[src/rtl/basics_cmd_initiator_pkg.sv]
`default_nettype none
// ============================================================================
// Module      : basics_cmd_initiator_pkg
// Description : Shared types and constants for the command initiator:
//               controller state encoding, response codes, default payload
//               depth and the EID sequencing helper.
// Revision    : 1.0 - initial release
// ============================================================================
package basics_cmd_initiator_pkg;

    typedef enum logic [2:0] {
        ST_IDLE     = 3'd0,
        ST_TX_ADDR  = 3'd1,
        ST_TX_BYTE  = 3'd2,
        ST_TX_GAP   = 3'd3,
        ST_WAIT_RSP = 3'd4,
        ST_RX_BYTE  = 3'd5,
        ST_RX_GAP   = 3'd6,
        ST_FINISH   = 3'd7
    } state_e;

    localparam logic [7:0] c_CODE_ACK    = 8'h00;
    localparam logic [7:0] c_CODE_NAK    = 8'h01;
    localparam int         c_MAX_PAYLOAD = 8;

    // EID sequence skips 0x00 so that 0x00 can mean "never issued".
    function automatic logic [7:0] next_eid(input logic [7:0] eid);
        return (eid == 8'hFF) ? 8'h01 : eid + 8'h01;
    endfunction

endpackage
`default_nettype wire

[src/rtl/basics_cmd_initiator.sv]
`default_nettype none
// ============================================================================
// Module      : basics_cmd_initiator
// Description : Issues an addressed command frame (addr, EID, length,
//               payload) on the master bus, then collects and decodes the
//               responder's reply or times out waiting for it.
// Revision    : 1.0 - initial release
// ============================================================================
module basics_cmd_initiator
    import basics_cmd_initiator_pkg::*;
#(
    parameter int TIMEOUT_CYCLES = 50000,
    parameter int MAX_PAYLOAD    = c_MAX_PAYLOAD
) (
    input  logic       clk,
    input  logic       rst,
    input  logic       start,
    input  logic [7:0] cmd_addr,
    input  logic [3:0] cmd_len,
    input  logic       pl_wr,
    input  logic [2:0] pl_waddr,
    input  logic [7:0] pl_wdata,
    output logic [7:0] ma_data,
    output logic       ma_data_valid,
    output logic       ma_frame_valid,
    input  logic [7:0] sl_data,
    input  logic       sl_arb_request,
    output logic       sl_arb_grant,
    output logic       sl_data_latch,
    output logic       busy,
    output logic       done,
    output logic       rsp_ack,
    output logic       rsp_nak,
    output logic       rsp_timeout,
    output logic       rsp_eid_err,
    output logic [7:0] rsp_len,
    input  logic [2:0] rsp_rd_addr,
    output logic [7:0] rsp_rd_data
);

    localparam logic [3:0]  c_LEN_MAX  = 4'(MAX_PAYLOAD);
    localparam logic [8:0]  c_RX_DEPTH = 9'(MAX_PAYLOAD);
    localparam logic [15:0] c_TIMEOUT  = 16'(TIMEOUT_CYCLES);

    state_e      state_q;
    logic        busy_q, done_q;
    logic [7:0]  ma_data_q;
    logic        ma_data_valid_q, ma_frame_valid_q;
    logic        grant_q, latch_q;
    logic [7:0]  eid_q;
    logic [3:0]  len_q;
    logic        addr_ph_q;     // second address cycle
    logic        len_sent_q;    // length byte already on the bus
    logic [3:0]  tx_rem_q;      // bytes still to send after the current one
    logic [2:0]  pl_ptr_q;
    logic [15:0] to_cnt_q;
    logic [8:0]  rx_idx_q;
    logic [7:0]  code_q;
    logic        eid_match_q;
    logic        rsp_ack_q, rsp_nak_q, rsp_timeout_q, rsp_eid_err_q;
    logic [7:0]  rsp_len_q;
    logic [7:0]  pl_buf_q  [MAX_PAYLOAD];
    logic [7:0]  rsp_buf_q [MAX_PAYLOAD];

    logic [7:0]  eid_d;
    logic [8:0]  rx_idx_d;
    logic [3:0]  w_len_eff;
    logic [8:0]  w_rx_off;

    // Next EID, saturating receive index, clamped length, payload offset
    always_comb begin
        eid_d     = next_eid(eid_q);
        rx_idx_d  = (rx_idx_q == '1) ? rx_idx_q : rx_idx_q + 9'd1;
        w_len_eff = (cmd_len > c_LEN_MAX) ? c_LEN_MAX : cmd_len;
        w_rx_off  = rx_idx_q - 9'd3;
    end

    // Controller: frame transmit, response receive and status capture
    always_ff @(posedge clk) begin
        if (rst) begin
            state_q          <= ST_IDLE;
            busy_q           <= 1'b0;
            done_q           <= 1'b0;
            ma_data_q        <= 8'h00;
            ma_data_valid_q  <= 1'b0;
            ma_frame_valid_q <= 1'b0;
            grant_q          <= 1'b0;
            latch_q          <= 1'b0;
            eid_q            <= 8'h00;
            len_q            <= 4'h0;
            addr_ph_q        <= 1'b0;
            len_sent_q       <= 1'b0;
            tx_rem_q         <= 4'h0;
            pl_ptr_q         <= 3'd0;
            to_cnt_q         <= 16'h0000;
            rx_idx_q         <= 9'd0;
            code_q           <= c_CODE_ACK;
            eid_match_q      <= 1'b0;
            rsp_ack_q        <= 1'b0;
            rsp_nak_q        <= 1'b0;
            rsp_timeout_q    <= 1'b0;
            rsp_eid_err_q    <= 1'b0;
            rsp_len_q        <= 8'h00;
            for (int i = 0; i < MAX_PAYLOAD; i++) begin
                pl_buf_q[i]  <= 8'h00;
                rsp_buf_q[i] <= 8'h00;
            end
        end else begin
            case (state_q)
                ST_IDLE: begin
                    if (pl_wr) begin
                        pl_buf_q[pl_waddr] <= pl_wdata;
                    end
                    if (start) begin
                        state_q          <= ST_TX_ADDR;
                        busy_q           <= 1'b1;
                        eid_q            <= eid_d;
                        len_q            <= w_len_eff;
                        addr_ph_q        <= 1'b0;
                        ma_frame_valid_q <= 1'b1;
                        ma_data_q        <= cmd_addr;
                        rx_idx_q         <= 9'd0;
                        eid_match_q      <= 1'b0;
                        rsp_ack_q        <= 1'b0;
                        rsp_nak_q        <= 1'b0;
                        rsp_timeout_q    <= 1'b0;
                        rsp_eid_err_q    <= 1'b0;
                        rsp_len_q        <= 8'h00;
                    end
                end
                ST_TX_ADDR: begin
                    addr_ph_q <= 1'b1;
                    if (addr_ph_q) begin
                        state_q         <= ST_TX_BYTE;
                        ma_data_q       <= eid_q;
                        ma_data_valid_q <= 1'b1;
                        len_sent_q      <= 1'b0;
                        tx_rem_q        <= len_q + 4'd1;
                        pl_ptr_q        <= 3'd0;
                    end
                end
                ST_TX_BYTE: begin
                    state_q         <= ST_TX_GAP;
                    ma_data_valid_q <= 1'b0;
                end
                ST_TX_GAP: begin
                    if (tx_rem_q == 4'h0) begin
                        state_q          <= ST_WAIT_RSP;
                        ma_frame_valid_q <= 1'b0;
                        ma_data_q        <= 8'h00;
                        to_cnt_q         <= 16'h0000;
                    end else begin
                        state_q         <= ST_TX_BYTE;
                        ma_data_valid_q <= 1'b1;
                        tx_rem_q        <= tx_rem_q - 4'd1;
                        len_sent_q      <= 1'b1;
                        if (!len_sent_q) begin
                            ma_data_q <= {4'h0, len_q};
                        end else begin
                            ma_data_q <= pl_buf_q[pl_ptr_q];
                            pl_ptr_q  <= pl_ptr_q + 3'd1;
                        end
                    end
                end
                ST_WAIT_RSP: begin
                    if (sl_arb_request) begin
                        state_q <= ST_RX_BYTE;
                        grant_q <= 1'b1;
                        latch_q <= 1'b1;
                    end else if ((to_cnt_q + 16'd1) == c_TIMEOUT) begin
                        state_q       <= ST_FINISH;
                        done_q        <= 1'b1;
                        rsp_timeout_q <= 1'b1;
                    end else begin
                        to_cnt_q <= to_cnt_q + 16'd1;
                    end
                end
                ST_RX_BYTE: begin
                    state_q  <= ST_RX_GAP;
                    latch_q  <= 1'b0;
                    rx_idx_q <= rx_idx_d;
                    case (rx_idx_q)
                        9'd0:    code_q      <= (sl_data == c_CODE_ACK) ? c_CODE_ACK : c_CODE_NAK;
                        9'd1:    eid_match_q <= (sl_data == eid_q);
                        9'd2:    rsp_len_q   <= sl_data;
                        default: begin
                            // Payload beyond the buffer depth is drained, not stored.
                            if (w_rx_off < c_RX_DEPTH) begin
                                rsp_buf_q[w_rx_off[2:0]] <= sl_data;
                            end
                        end
                    endcase
                end
                ST_RX_GAP: begin
                    if (sl_arb_request) begin
                        state_q <= ST_RX_BYTE;
                        latch_q <= 1'b1;
                    end else begin
                        state_q       <= ST_FINISH;
                        grant_q       <= 1'b0;
                        done_q        <= 1'b1;
                        rsp_ack_q     <= (code_q == c_CODE_ACK);
                        rsp_nak_q     <= (code_q == c_CODE_NAK);
                        rsp_eid_err_q <= !eid_match_q;
                    end
                end
                ST_FINISH: begin
                    state_q <= ST_IDLE;
                    done_q  <= 1'b0;
                    busy_q  <= 1'b0;
                end
                default: begin
                    state_q <= ST_IDLE;
                end
            endcase
        end
    end

    assign ma_data        = ma_data_q;
    assign ma_data_valid  = ma_data_valid_q;
    assign ma_frame_valid = ma_frame_valid_q;
    assign sl_arb_grant   = grant_q;
    assign sl_data_latch  = latch_q;
    assign busy           = busy_q;
    assign done           = done_q;
    assign rsp_ack        = rsp_ack_q;
    assign rsp_nak        = rsp_nak_q;
    assign rsp_timeout    = rsp_timeout_q;
    assign rsp_eid_err    = rsp_eid_err_q;
    assign rsp_len        = rsp_len_q;
    assign rsp_rd_data    = rsp_buf_q[rsp_rd_addr];

endmodule
`default_nettype wire

[config.mk]
export PLATFORM = asap7
export DESIGN_NAME = basics_cmd_initiator
export DESIGN_NICKNAME = d
export VERILOG_FILES = /design/src/rtl/basics_cmd_initiator_pkg.sv /design/src/rtl/basics_cmd_initiator.sv
export SDC_FILE = /design/constraint.sdc
export NUM_CORES = 1
export LEC_CHECK = 0
export ABC_AREA = 1
export BUFFER_PORTS_ARGS = -buffer_cell BUFx4_ASAP7_75t_R
export CORE_ASPECT_RATIO = 1.5
export CORE_MARGIN = 1
export CORE_UTILIZATION = 60
export CORNER = TC
export CTS_CLUSTER_SIZE = 24
export DETAILED_ROUTE_END_ITERATION = 10
export GPL_TIMING_DRIVEN = 0
export PLACE_DENSITY = 0.83
export SYNTH_ARGS = -nofsm -noshare
export SYNTH_HDL_FRONTEND = slang
export SYNTH_SLANG_ARGS = --single-unit
[constraint.sdc]
# times in ps, capacitances in fF
create_clock -name clk -period 620 [get_ports clk]
set_input_delay 124 -clock clk [delete_from_list [all_inputs] [get_ports clk]]
set_output_delay 124 -clock clk [all_outputs]
set_load 1 [all_outputs]
# After elaboration in Yosys (flattened, before gate mapping)
# Memory sizes are Yosys's and may differ from the RTL's. A register that Yosys moved wholly into a read port is not among the register bits.
# Index checks and enable logic that the tools add are counted.
# word_totals
ff_bits	84
mem_bits_rw	128
input_bits	39
output_inout_bits	34
word_cells	184
mem_count	2
# mem_list
memory	words	width	rd	rd_clocked_by_memory_dff	wr	line	text
pl_buf_q	8	8	1	1	8	basics_cmd_initiator.sv:62	logic [7:0] pl_buf_q [MAX_PAYLOAD];
rsp_buf_q	8	8	1	0	8	basics_cmd_initiator.sv:63	logic [7:0] rsp_buf_q [MAX_PAYLOAD];
# op_classes
add_sub_neg	7
n_lt_le_gt_ge	2
eq_ne	29
n_mux	79
reduce_logical	42
# op_table
cell	n
2-to-1 mux 8 bit	9
2-to-1 mux 16 bit	3
2-to-1 mux 3 bit	12
case mux 16 bit (2 select lines)	1
AND reduction 3 bit	10
2-to-1 mux 1 bit	29
!= test 2 bit (second input constant)	12
case mux 3 bit (8 select lines)	1
case mux 8 bit (3 select lines)	1
case mux 1 bit (2 select lines)	11
nonzero test 2 bit	10
2-to-1 mux 9 bit	2
case mux 9 bit (2 select lines)	1
adder 16 x 1 -> 16 bit (second input constant)	1
== test 16 bit (second input constant)	1
zero test 8 bit	2
case mux 8 bit (2 select lines)	1
AND reduction 4 bit	4
OR reduction 8 bit	2
== test 3 bit (second input constant)	4
2-to-1 mux 4 bit	3
AND reduction 2 bit	5
adder 9 x 1 -> 9 bit (second input constant)	1
== test 9 x 1 -> 1 bit (second input constant)	1
other kinds (27)	32

# Depth between registers and ports, before layout
# Gate-level depths: netlist (run 1).
# logic_depth
ltp_word	9
ltp_mapped	13
ltp_nobuf	12

# Least setup slack after synthesis (run 1)
# Ideal clock, no wire load.
# synth_path
path_type	in2out
startpoint	input port rsp_rd_addr[1]
endpoint	output port rsp_rd_data[5]
t_arrival_ps	285.7
t_required_ps	496.0
path_slack_ps	210.3
path_stages	7
path_buffers	2
cell_sequence	BUFx2 INVx1 BUFx2 AO21x1 AO21x1 AO21x1 NAND2x1
# synth_via
elab_chain_cells	1
# synth_lines
item	line	text
from (decl)	basics_cmd_initiator.sv:37	input logic [2:0] rsp_rd_addr,
memory (8 x 8 bit)	-	
to (decl)	basics_cmd_initiator.sv:38	output logic [7:0] rsp_rd_data
# Every way passes these cells.

# Final worst setup path (run 1)
# layout_path
startpoint	input port rsp_rd_addr[1]
endpoint	output port rsp_rd_data[7]
# The elaborated chain is that of the path after synthesis.

==> impl_results.md, run 1 <==
* Dominant cell type by area after synthesis: DFFHQNx1
* Drt wl/cell at 2.27 microns
* Area of the core at 254 sq um
* Worst Path Buf+Inv at 4
* Chip height at 21.7 microns
* Share of cells above drive strength 1 at 24.4%
* WHS at 51.1 ps
* Synthesized instance count at 1234
* Reg2Reg Launch Point: state_q[1]$_SDFFE_PP0P_
* Worst slew margin at 73.6%
* Total number of yosys warnings at 1
* Final instance area at 173 sq um
* Largest net degree at the start of global routing at 13
* Capturing point of the worst reg2reg path: to_cnt_q[5]$_SDFFE_PP0P_
* Synthesized flop and latch total at 208
* Critical path class: in2out
* Unrepaired setup endpoints after global routing: no
* CP Data Required Time at 496 ps
* Die width at 15.1 microns
* Mapped cell area at 155 sq um
* Combinational power share at 27.3%
* H-tree Lvls at 1
* Cts bufs inserted at 24
* M2 wire length at 1080 microns
* Family with the most delay on the worst path: buffers and inverters
* Post-CTS Setup Bufs at 0
* Max stage delay cell, worst path: BUFx2
* Async set-or-reset flop fraction in the synthesized netlist at 0%
* CTS tree: built
* RePlAce Congestion at 0.621
* Vias at 11000
* Share of the synthesized area in the top cell type at 39.2%
* Placed Area at 166 sq um
* CP Launch Type: primary input
* Post-Syn Nets at 1273
* Reg power frac at 42.6%
* Crit Path Max Fanout at 10
* Clk pwr share at 30.2%
* Num Clock Sinks at 208
* Via density at 7.37
* Post-cts sizing count at 0
* Hold Path Depth at 1
* CP peak stage delay at 43 ps
* DRC viols at 0
* Initial core utilization at 60.8%
* Worst r2r path cells at 11
* Pre-CTS WS at 159 ps
* WL final at 3390 microns
* Final worst slack at 154 ps
* Root buffer cell: BUFx4
* Crit path DAT at 342 ps
* Register-to-register setup slack at 244 ps
* TNS Setup at 0 ps
* Remaining antenna violation count at 0
* Worst skew pair latency at 95 ps
* CTS clock-pin slew for the worst setup and hold paths at 16 ps
* Most frequent cell after synthesis: DFFHQNx1
* Crit path capture type: output port
* Worst slew pin tran at 84.3 ps
* Max-cap violations at 0
* Status: completed
* Final worst-path cycle share at 75.2%
* Synth top cells by count: DFFHQNx1, INVx1, AO21x1
* Sw Share at 29.2%
* Die ar. at 327 sq um
* IO Count at 73
* Slew Viols, Final at 0
* Maximum vdd drop at 2.09 mV
* Vias in the first global route at 10500
* Critical-path cell list: BUFx2, INVx1, BUFx2, AO21x1, AO21x1, AO21x1, NAND2x1, BUFx4
* Synth cell types at 35
* # rows at 72
* Total track usage at 12.6%
* Final layout net count at 1368
* Syn_area_per_cell at 0.125 sq um
* Top Metal Used: M7
* Post-synthesis sequential area ratio at 39.2%
* Worst path depth at 8
* Worst Hold Endpoint: rsp_buf_q[4][1]$_SDFFCE_PN0P_
* Iter 0 DRT Violations at 278
* Most used cell, CP: AO21x1
* Final Skew at 7.02 ps
* Final hold vios at 0
* Internal power at 808 uW
* Final core utilization at 67.9%
* M4 wire length at 253 microns
* Net switching power figure at 334 uW
* TritonRoute pass-1 iters at 4
* Leak pwr at 0.161 uW
* Maximum clock rate at 2150 MHz
* Period minus WS final at 466 ps
* Post-DP HPWL at 2640 microns
* First-pass GRT wire length at 5280 microns
* # hold bufs at CTS at 0
* WL M3 at 1950 microns
* Largest cells by area after synthesis: DFFHQNx1, AO21x1, OAI21x1
* GR Overflow Total at 0
* PwrDens at 6620 nW/um^2
* Hold Crit Class: reg2reg
* N_diodes at 0
* Clock Path Buffers at 3
* Hold_sp: rsp_buf_q[4][1]$_SDFFCE_PN0P_
* Top FF cell, synth: DFFHQNx1
* Final number of setup-violating endpoints at 0
* Area delta synth->final at 11.6%
* IO Port Bufs at 69
## power groups by stage
stage	combinational [uW]	sequential (uW)	clock, uW
after floorplan	242	496	0
after global placement	307	500	0
after detailed placement	310	500	0
after CTS	311	487	345
after global routing	326	488	357
final	312	486	344
## per-stage QoR
step                total power, uW  instances
floorplan                       738       1234
global placement                807       1447
detailed placement              810       1447
CTS                            1140       1491
global route                   1170       1491
finish                         1140       1491
## cells in the final DEF, fill, tap and decap left out, types with 6 or more instances in the layout
cell type / Yosys / final
DFFHQNx1: 208 / 208
INVx1: 175 / 175
AO21x1: 151 / 151
OAI21x1: 99 / 99
NAND2x1: 86 / 86
BUFx4: 0 / 72
AO22x1: 66 / 66
NOR2x1: 65 / 65
OR3x1: 65 / 65
BUFx2: 59 / 64
OA21x2: 59 / 59
AND3x1: 46 / 46
AND2x2: 28 / 28
BUFx8: 0 / 22
AOI21x1: 19 / 19
NOR2x2: 18 / 18
AND2x4: 14 / 14
OA211x2: 9 / 9
XOR2x2: 9 / 9
BUFx4f: 1 / 7
BUFx10: 0 / 7
AO32x1: 6 / 6
AO221x1: 6 / 6
AOI221x1: 6 / 6
## cell families after synthesis
group | count (synthesis) | share of synthesized area (%)
AOI/OAI and AO/OA | 423 | 29.6
and+or+nand+nor | 348 | 21.6
xor gates and xnor gates | 11 | 1.14
buffers and inverters | 244 | 8.41
DFF | 208 | 39.2
## per-layer routing
layer / global-route usage [%] / vias up
M7: 0 / -
M6: 0 / 2
M5: 2.52 / 2
M4: 1.71 / 92
M3: 31.2 / 573
M2: 24.5 / 5969
M1: - / 4346
## layout make-up
cell class | instances | area (sq um)
plain buffers | 65 | 5.09
repair buffers | 69 | 7.04
inverters | 179 | 7.90
flip-flops and latches | 208 | 60.7
clock inverters | 1 | 0.102
clock buffers | 43 | 6.65
fillers | 1359 | 81.5
well taps | 144 | 4.20
multi-input cells | 782 | 80.9
## flip-flops by register name (all words and copies together), names as in the netlist, 3 cells and up, named ones only
register	cells
eid_q	8
len_q	4
ma_data	8
pl_buf_q	64
pl_ptr_q	3
rsp_buf_q	64
rsp_len	8
rx_idx_q	9
state_q	3
to_cnt_q	16
tx_rem_q	4
## worst register-to-register path: cells and delay by family, from the launching register on
kind | cells | stage delay [ps]
buf+inv | 4 | 125
compound gates | 1 | 23
simple gates | 6 | 159
flops | 1 | 54
## worst max-delay path by stage
| stage | from | endpoint | slack [ps] |
|---|---|---|---|
| CTS | rsp_rd_addr[1] | rsp_rd_data[0] | 158 |
| finish | rsp_rd_addr[1] | rsp_rd_data[7] | 154 |
| detailed placement | rsp_rd_addr[1] | rsp_rd_data[0] | 159 |
| global route | rsp_rd_addr[1] | rsp_rd_data[0] | 147 |
| global placement | rsp_rd_addr[1] | rsp_rd_data[1] | 160 |
| floorplan | rsp_rd_addr[1] | rsp_rd_data[5] | 210 |
No activity file was read; power rests on OpenSTA's default activity.
==> inputs of run 2 (changes only) <==
- ABC_AREA: 1 -> 0
- CORE_UTILIZATION: 60 -> 55
- PLACE_DENSITY: 0.83 -> 0.8
- clock period: 620 -> 425 ps (I/O delays scaled with it)
==> run 2 against run 1 <==
Compared with the run above:
- count of clock-buffer cells in the layout decreased by 1
- sequential power increased by 26%
- synthesized cell count increased by 2.2%
- clock power increased by 34%
- die area increased by 10%
- critical path depth increased by 1
- core utilization decreased by 5.8 points
- sequential share of layout area decreased by 0.58 points
- critical endpoint is now to_cnt_q[13]$_SDFFE_PP0P_
==> impl_results.md, run 2 <==
* Final instance area at 175 sq um (+1.7%)
* M2 wire length at 1070 microns (-1.5%)
* IO Count at 73 (unchanged)
* Final layout net count at 1396 (+2.0%)
* Share of the synthesized area in the top cell type at 38.4% (-0.83 points)
* Chip height at 22.8 microns (+5.1%)
* Area delta synth->final at 11.1%
* RePlAce Congestion at 0.598 (-3.7%)
* IO Port Bufs at 70 (+1.4%)
* PnR Total Power at 1230 uW (+7.8%)
* Unrepaired setup endpoints after global routing: no
* Worst skew pair latency at 98 ps (+3 ps)
* Post-cts sizing count at 0 (unchanged)
* CTS tree: built
* Async set-or-reset flop fraction in the synthesized netlist at 0% (unchanged)
* GR Overflow Total at 0 (unchanged)
* Slew Viols, Final at 0 (unchanged)
* Dominant cell type by area after synthesis: DFFHQNx1
* Num Clock Sinks at 208 (unchanged)
* CP Data Required Time at 514 ps (+18 ps)
* First-pass GRT wire length at 5470 microns (+3.5%)
* Max-cap violations at 0 (unchanged)
* Post-DP HPWL at 2710 microns (+2.6%)
* Worst slew margin at 69.7% (-3.9 points)
* Area of the core at 283 sq um (+11%)
* WHS at 22.6 ps (-28.6 ps)
* Synthesized instance count at 1261 (+2.2%)
* Final worst-path cycle share at 95.7%
* Final hold vios at 0 (unchanged)
* Root buffer cell: BUFx4
* Post-Syn Nets at 1300 (+2.1%)
* Clock Path Buffers at 3 (unchanged)
* TritonRoute pass-1 iters at 4 (unchanged)
* Crit Path Max Fanout at 10 (unchanged)
* # hold bufs at CTS at 0 (unchanged)
* Worst slew pin tran at 96.9 ps (+12.5 ps)
* Cts bufs inserted at 24 (unchanged)
* Crit path DAT at 495 ps (+153 ps)
* Post-CTS Setup Bufs at 0 (unchanged)
* Crit path capture type: flop
* Commonest cells after routing, fill and taps aside: DFFHQNx1, INVx1, AO21x1
* Critical path class: reg2reg
* Drt wl/cell at 2.32 microns (+1.9%)
* Hold Crit Class: in2reg
* DRC viols at 0 (unchanged)
* Maximum vdd drop at 2.26 mV (+8.3%)
* Commonest non-fill, non-tap cell in the layout: DFFHQNx1
* Remaining antenna violation count at 0 (unchanged)
* Final Skew at 7.59 ps (+0.570 ps)
* Largest cells by area after synthesis: DFFHQNx1, OA21x2, AO21x1
* Share of cells above drive strength 1 at 34.4% (+10 points)
* Period minus WS final at 407 ps
* Syn_area_per_cell at 0.125 sq um (about the same)
* H-tree Lvls at 1 (unchanged)
* Final number of setup-violating endpoints at 0 (unchanged)
* Initial core utilization at 55.9% (-5.0 points)
* Maximum clock rate at 2460 MHz
* Via density at 7.67 (+4.2%)
* Die ar. at 360 sq um (+10%)
* Mapped cell area at 158 sq um (+2.2%)
* Most frequent cell after synthesis: DFFHQNx1
* CTS clock-pin slew for the worst setup and hold paths at 16 ps (about the same)
* M4 wire length at 216 microns (-15%)
* Total number of yosys warnings at 1 (unchanged)
* Synthesized flop and latch total at 208 (unchanged)
* Top FF cell, synth: DFFHQNx1
* Iter 0 DRT Violations at 285 (+2.5%)
* Die width at 15.8 microns (+4.8%)
* N_diodes at 0 (unchanged)
* # rows at 76 (+5.6%)
* Top flop regs: pl_buf_q x64, rsp_buf_q x64, to_cnt_q x16
* CP Launch Type: flop
* Placed Area at 169 sq um (+2.2%)
* Synth top cells by count: DFFHQNx1, INVx1, AO21x1
* Post-synthesis sequential area ratio at 38.4% (-0.83 points)
* PwrDens at 7020 nW/um^2 (+6.0%)
* Vias at 11700 (+6.6%)
* Vias in the first global route at 11000 (+4.8%)
* Synth cell types at 34 (-2.9%)
* WL final at 3530 microns (+4.3%)
* WL M3 at 2130 microns (+9.3%)
* Status: completed
* Leak pwr at 0.174 uW (+8.5%)
* TNS Setup at 0 ps (unchanged)
* Total track usage at 11.8% (-0.84 points)
* Largest net degree at the start of global routing at 13 (unchanged)
==> run 2: worst paths after layout <==
check	from	end	slack [ps]	cells after the start
worst max register to register	to_cnt_q[0]$_SDFFE_PP0P_	to_cnt_q[13]$_SDFFE_PP0P_	18	9
worst min-delay path	pl_wdata[4]	pl_buf_q[3][4]$_SDFFCE_PN0P_	23	2
worst min register to register	done$_SDFFE_PP0P_	done$_SDFFE_PP0P_	64	1
worst max-delay path	to_cnt_q[0]$_SDFFE_PP0P_	to_cnt_q[13]$_SDFFE_PP0P_	18	9
==> run 2: worst max-delay path, stage by stage, from the launching register on <==
cell	delay, ps
DFFHQNx1	70
OR4x1	55
BUFx6f	29
OR3x1	40
OR3x1	38
AO21x1	28
OAI21x1	40
BUFx6f	35
AOI211x1	21
OA211x2	35
==> run 2: layer usage <==
layer / track usage [%] / vias to the layer above / share of wire, %
M3: 30.4 / 610 / 60
M5: 2.69 / 2 / 3.2
M7: 0 / - / 0
M2: 21.1 / 6410 / 30
M1: - / 4569 / -
M6: 0 / 0 / 0
M4: 1.50 / 113 / 6.1
==> run 2: metrics by stage <==
| step | setup slack [ps] | utilization (%) | std cells |
|---|---|---|---|
| floorplan | 58.2 | - | 1261 |
| global placement | 30.9 | 60.0 | 1483 |
| detailed placement | 30.7 | 60.0 | 1483 |
| CTS | 27.6 | 62.1 | 1525 |
| global route | 9.30 | 62.1 | 1525 |
| finish | 18.4 | 62.1 | 1525 |
==> run 2: logic make-up (layout without fill, tap and decap cells) <==
group                  count (synthesis)  in the layout  synth area share [%]
AO/OA/AOI/OAI                        422            422                  28.6
XOR/XNOR                              19             19                  1.93
buffers and inverters                246            358                  8.76
flip-flops                           208            208                  38.4
AND/OR/NAND/NOR                      366            366                  22.3
==> run 2: layout make-up <==
cell class,instances,area [sq um]
fill,1498,107
multi-input combinational,807,83.4
sequential,208,60.7
timing repair buffer,70,7.14
buffer,94,7.14
inverter,152,6.68
clock buffer,42,5.96
tap,152,4.43
==> run 2: power breakdown <==
part,switching [uW],internal [uW],leakage [uW]
clock network,206,256,0.00776
registers,10.8,602,0.0457
logic,83.5,72.7,0.121
==> inputs of run 3 (changes only) <==
- BUFFER_PORTS_ARGS: -buffer_cell BUFx4_ASAP7_75t_R -> not set
- CORE_UTILIZATION: 55 -> 57
- DONT_BUFFER_PORTS: not set -> 1
- GPL_ROUTABILITY_DRIVEN: not set -> 0
==> run 3 against run 2 <==
Compared with the run above:
- first-iteration DRC count down 9.8%
- total power up 0.65%
- critical endpoint unchanged
- sequential power hardly changed
- worst hold slack worse by 15 ps
- cell count fell by 4.0%
- register-to-register slack improved by 5 ps
- clock skew increased by 0.15 ps
- routed wire length decreased by 0.20%
- critical path type unchanged
==> impl_results.md, run 3 (synthesis gave the netlist of run 2 again) <==
* WL M3 at 2060 microns (-3.3%)
* Iter 0 DRT Violations at 257 (-9.8%)
* Max-cap violations at 0 (unchanged)
* Final Non-Filler Cells at 1464 (-4.0%)
* Total track usage at 12.0% (+0.23 points)
* Final core utilization at 61.8% (-0.32 points)
* IO Count at 73 (unchanged)
* # rows at 75 (-1.3%)
* M2 wire length at 1070 microns (+0.28%)
* Die width at 15.6 microns (-1.5%)
* Area of the core at 274 sq um (-2.9%)
* PwrDens at 7310 nW/um^2 (+4.2%)
* Status: completed
* Commonest non-fill, non-tap cell in the layout: DFFHQNx1
* Final number of setup-violating endpoints at 0 (unchanged)
* Drt wl/cell at 2.41 microns (+4.0%)
* Die ar. at 349 sq um (-3.1%)
* H-tree Lvls at 1 (unchanged)
* TNS Setup at 0 ps (unchanged)
* Final Skew at 7.74 ps (+0.154 ps)
* Worst skew pair latency at 97 ps (about the same)
* Placed Area at 162 sq um (-4.3%)
* Maximum vdd drop at 2.34 mV (+3.6%)
* Clock Path Buffers at 3 (unchanged)
* CP Launch Type: flop
* CP Data Required Time at 515 ps (about the same)
* CP peak stage delay at 70 ps (about the same)
* Top flop regs: pl_buf_q x64, rsp_buf_q x64, to_cnt_q x16
* Critical-path cell list: OR4x1, BUFx6f, OR3x1, OR3x1, AO21x1, OAI21x1, BUFx6f, AOI211x1, OA211x2
* First-pass GRT wire length at 5450 microns (-0.35%)
* Largest net degree at the start of global routing at 14 (+1)
* M4 wire length at 257 microns (+19%)
* Crit Path Max Fanout at 10 (unchanged)
* IO Port Bufs at 0 (-100%)
* Via density at 7.70 (+0.38%)
* WL final at 3520 microns (-0.20%)
* Fillers at 1416 (-5.5%)
* Maximum clock rate at 2490 MHz (+1.1%)
* Area delta synth->final at 7.37%
* Final worst-path cycle share at 94.6% (-1.1 points)
* Post-cts sizing count at 0 (unchanged)
* Slew Viols, Final at 0 (unchanged)
* Hold Path Depth at 2 (unchanged)
* Cts bufs inserted at 23 (-4.2%)
* Commonest cells after routing, fill and taps aside: DFFHQNx1, INVx1, AO21x1
* GR Overflow Total at 0 (unchanged)
* Worst slew margin at 70.5% (+0.72 points)
* Final instance area at 170 sq um (-3.4%)
* Num Clock Sinks at 208 (unchanged)
* Worst r2r path cells at 9 (unchanged)
* Max stage delay cell, worst path: DFFHQNx1
* Crit path capture type: flop
* Worst path depth at 9 (unchanged)
* Initial core utilization at 57.5% (+1.6 points)
* CTS tree: built
* FF+latch area at 60.7 sq um (unchanged)
* Hold Crit Class: in2reg
* Final layout net count at 1336 (-4.3%)
* Vias in the first global route at 10600 (-3.5%)
* Worst slew pin tran at 94.5 ps (-2.31 ps)
* Chip height at 22.4 microns (-1.6%)
* Period minus WS final at 402 ps (-4.52 ps)
* Post-CTS Setup Bufs at 0 (unchanged)
* Worst Path Buf+Inv at 2 (unchanged)
* Critical path class: reg2reg
* Crit path DAT at 492 ps (-4 ps)
* DRC viols at 0 (unchanged)
* Root buffer cell: BUFx4
* Final hold vios at 0 (unchanged)
* Family with the most delay on the worst path: simple AND/OR/NAND/NOR gates
* Vias at 11300 (-3.6%)
* Share of cells above drive strength 1 at 31.4% (-2.9 points)
* Remaining antenna violation count at 0 (unchanged)
* N_diodes at 0 (unchanged)
* Leak pwr at 0.165 uW (-5.1%)
* Post-DP HPWL at 2680 microns (-0.93%)
* Unrepaired setup endpoints after global routing: no
* CTS clock-pin slew for the worst setup and hold paths at 18 ps (+2 ps)
* Area of the multi-input gates at 83.4 sq um (unchanged)
* TritonRoute pass-1 iters at 4 (unchanged)
* Post-Place Cells at 1411 (-4.9%)
## run 3: cell count changes in the layout (fill, tap and decap cells not counted)
| cell | previous run | this run |
|---|---|---|
| BUFx10 | 1 | 7 |
| BUFx2 | 98 | 99 |
| BUFx24 | 1 | 0 |
| BUFx4 | 73 | 3 |
| BUFx4f | 4 | 8 |
| BUFx8 | 21 | 20 |
| INVx3 | 1 | 3 |
## run 3: per-layer routing
metal	part of all wire [%]	global-route usage, %
M6	0	0
M3	58	29.8
M2	30	22.4
M7	0	0
M5	3.8	3.22
M4	7.3	1.81
## run 3: cell type report
| class | instances | share of cell area [%] |
|---|---|---|
| inverter | 152 | 3.94 |
| multi-input combinational | 807 | 49.2 |
| buffer | 94 | 4.21 |
| clock inverter | 2 | 0.0860 |
| clock buffer | 40 | 3.72 |
| timing repair buffer | 11 | 0.473 |
| sequential | 208 | 35.8 |
| tap | 150 | 2.58 |
## run 3: repair_timing
action / in CTS / in global routing
setup endpoints to repair: 0 / 0
hold buffers: 8 / 3
endpoints found under the hold margin: 64 / 3
## run 3: worst reg2reg max path: cells and delay by family, from the launching register on
kind | cells | stage delay (ps)
AND/OR/NAND/NOR | 3 | 135
AO/OA/AOI/OAI | 4 | 127
flip-flops | 1 | 70
buffers and inverters | 2 | 66
## run 3: path summary, 6_finish.rpt
kind                            start  slack (ps)                         to
min                        cmd_len[1]           8      len_q[1]$_SDFFE_PP0P_
min reg2reg         done$_SDFFE_PP0P_          63          done$_SDFFE_PP0P_
max reg2reg  to_cnt_q[0]$_SDFFE_PP0P_          23  to_cnt_q[13]$_SDFFE_PP0P_
max          to_cnt_q[0]$_SDFFE_PP0P_          23  to_cnt_q[13]$_SDFFE_PP0P_
## run 3: stage by stage
step	hold slack, ps	power, uW	setup slack [ps]
6_report	7.83	1240	22.9
2_1_floorplan	55.9	742	58.2
5_1_grt	1.87	1260	13.1
4_1_cts	1.42	1240	29.1
3_5_place_dp	63.9	762	29.4
3_3_place_gp	63.3	762	32.0
## run 3: power by group
group	switching, uW	internal [uW]
clock	211	280
combinational	78.5	56.8
sequential	10.9	602
total	300	939
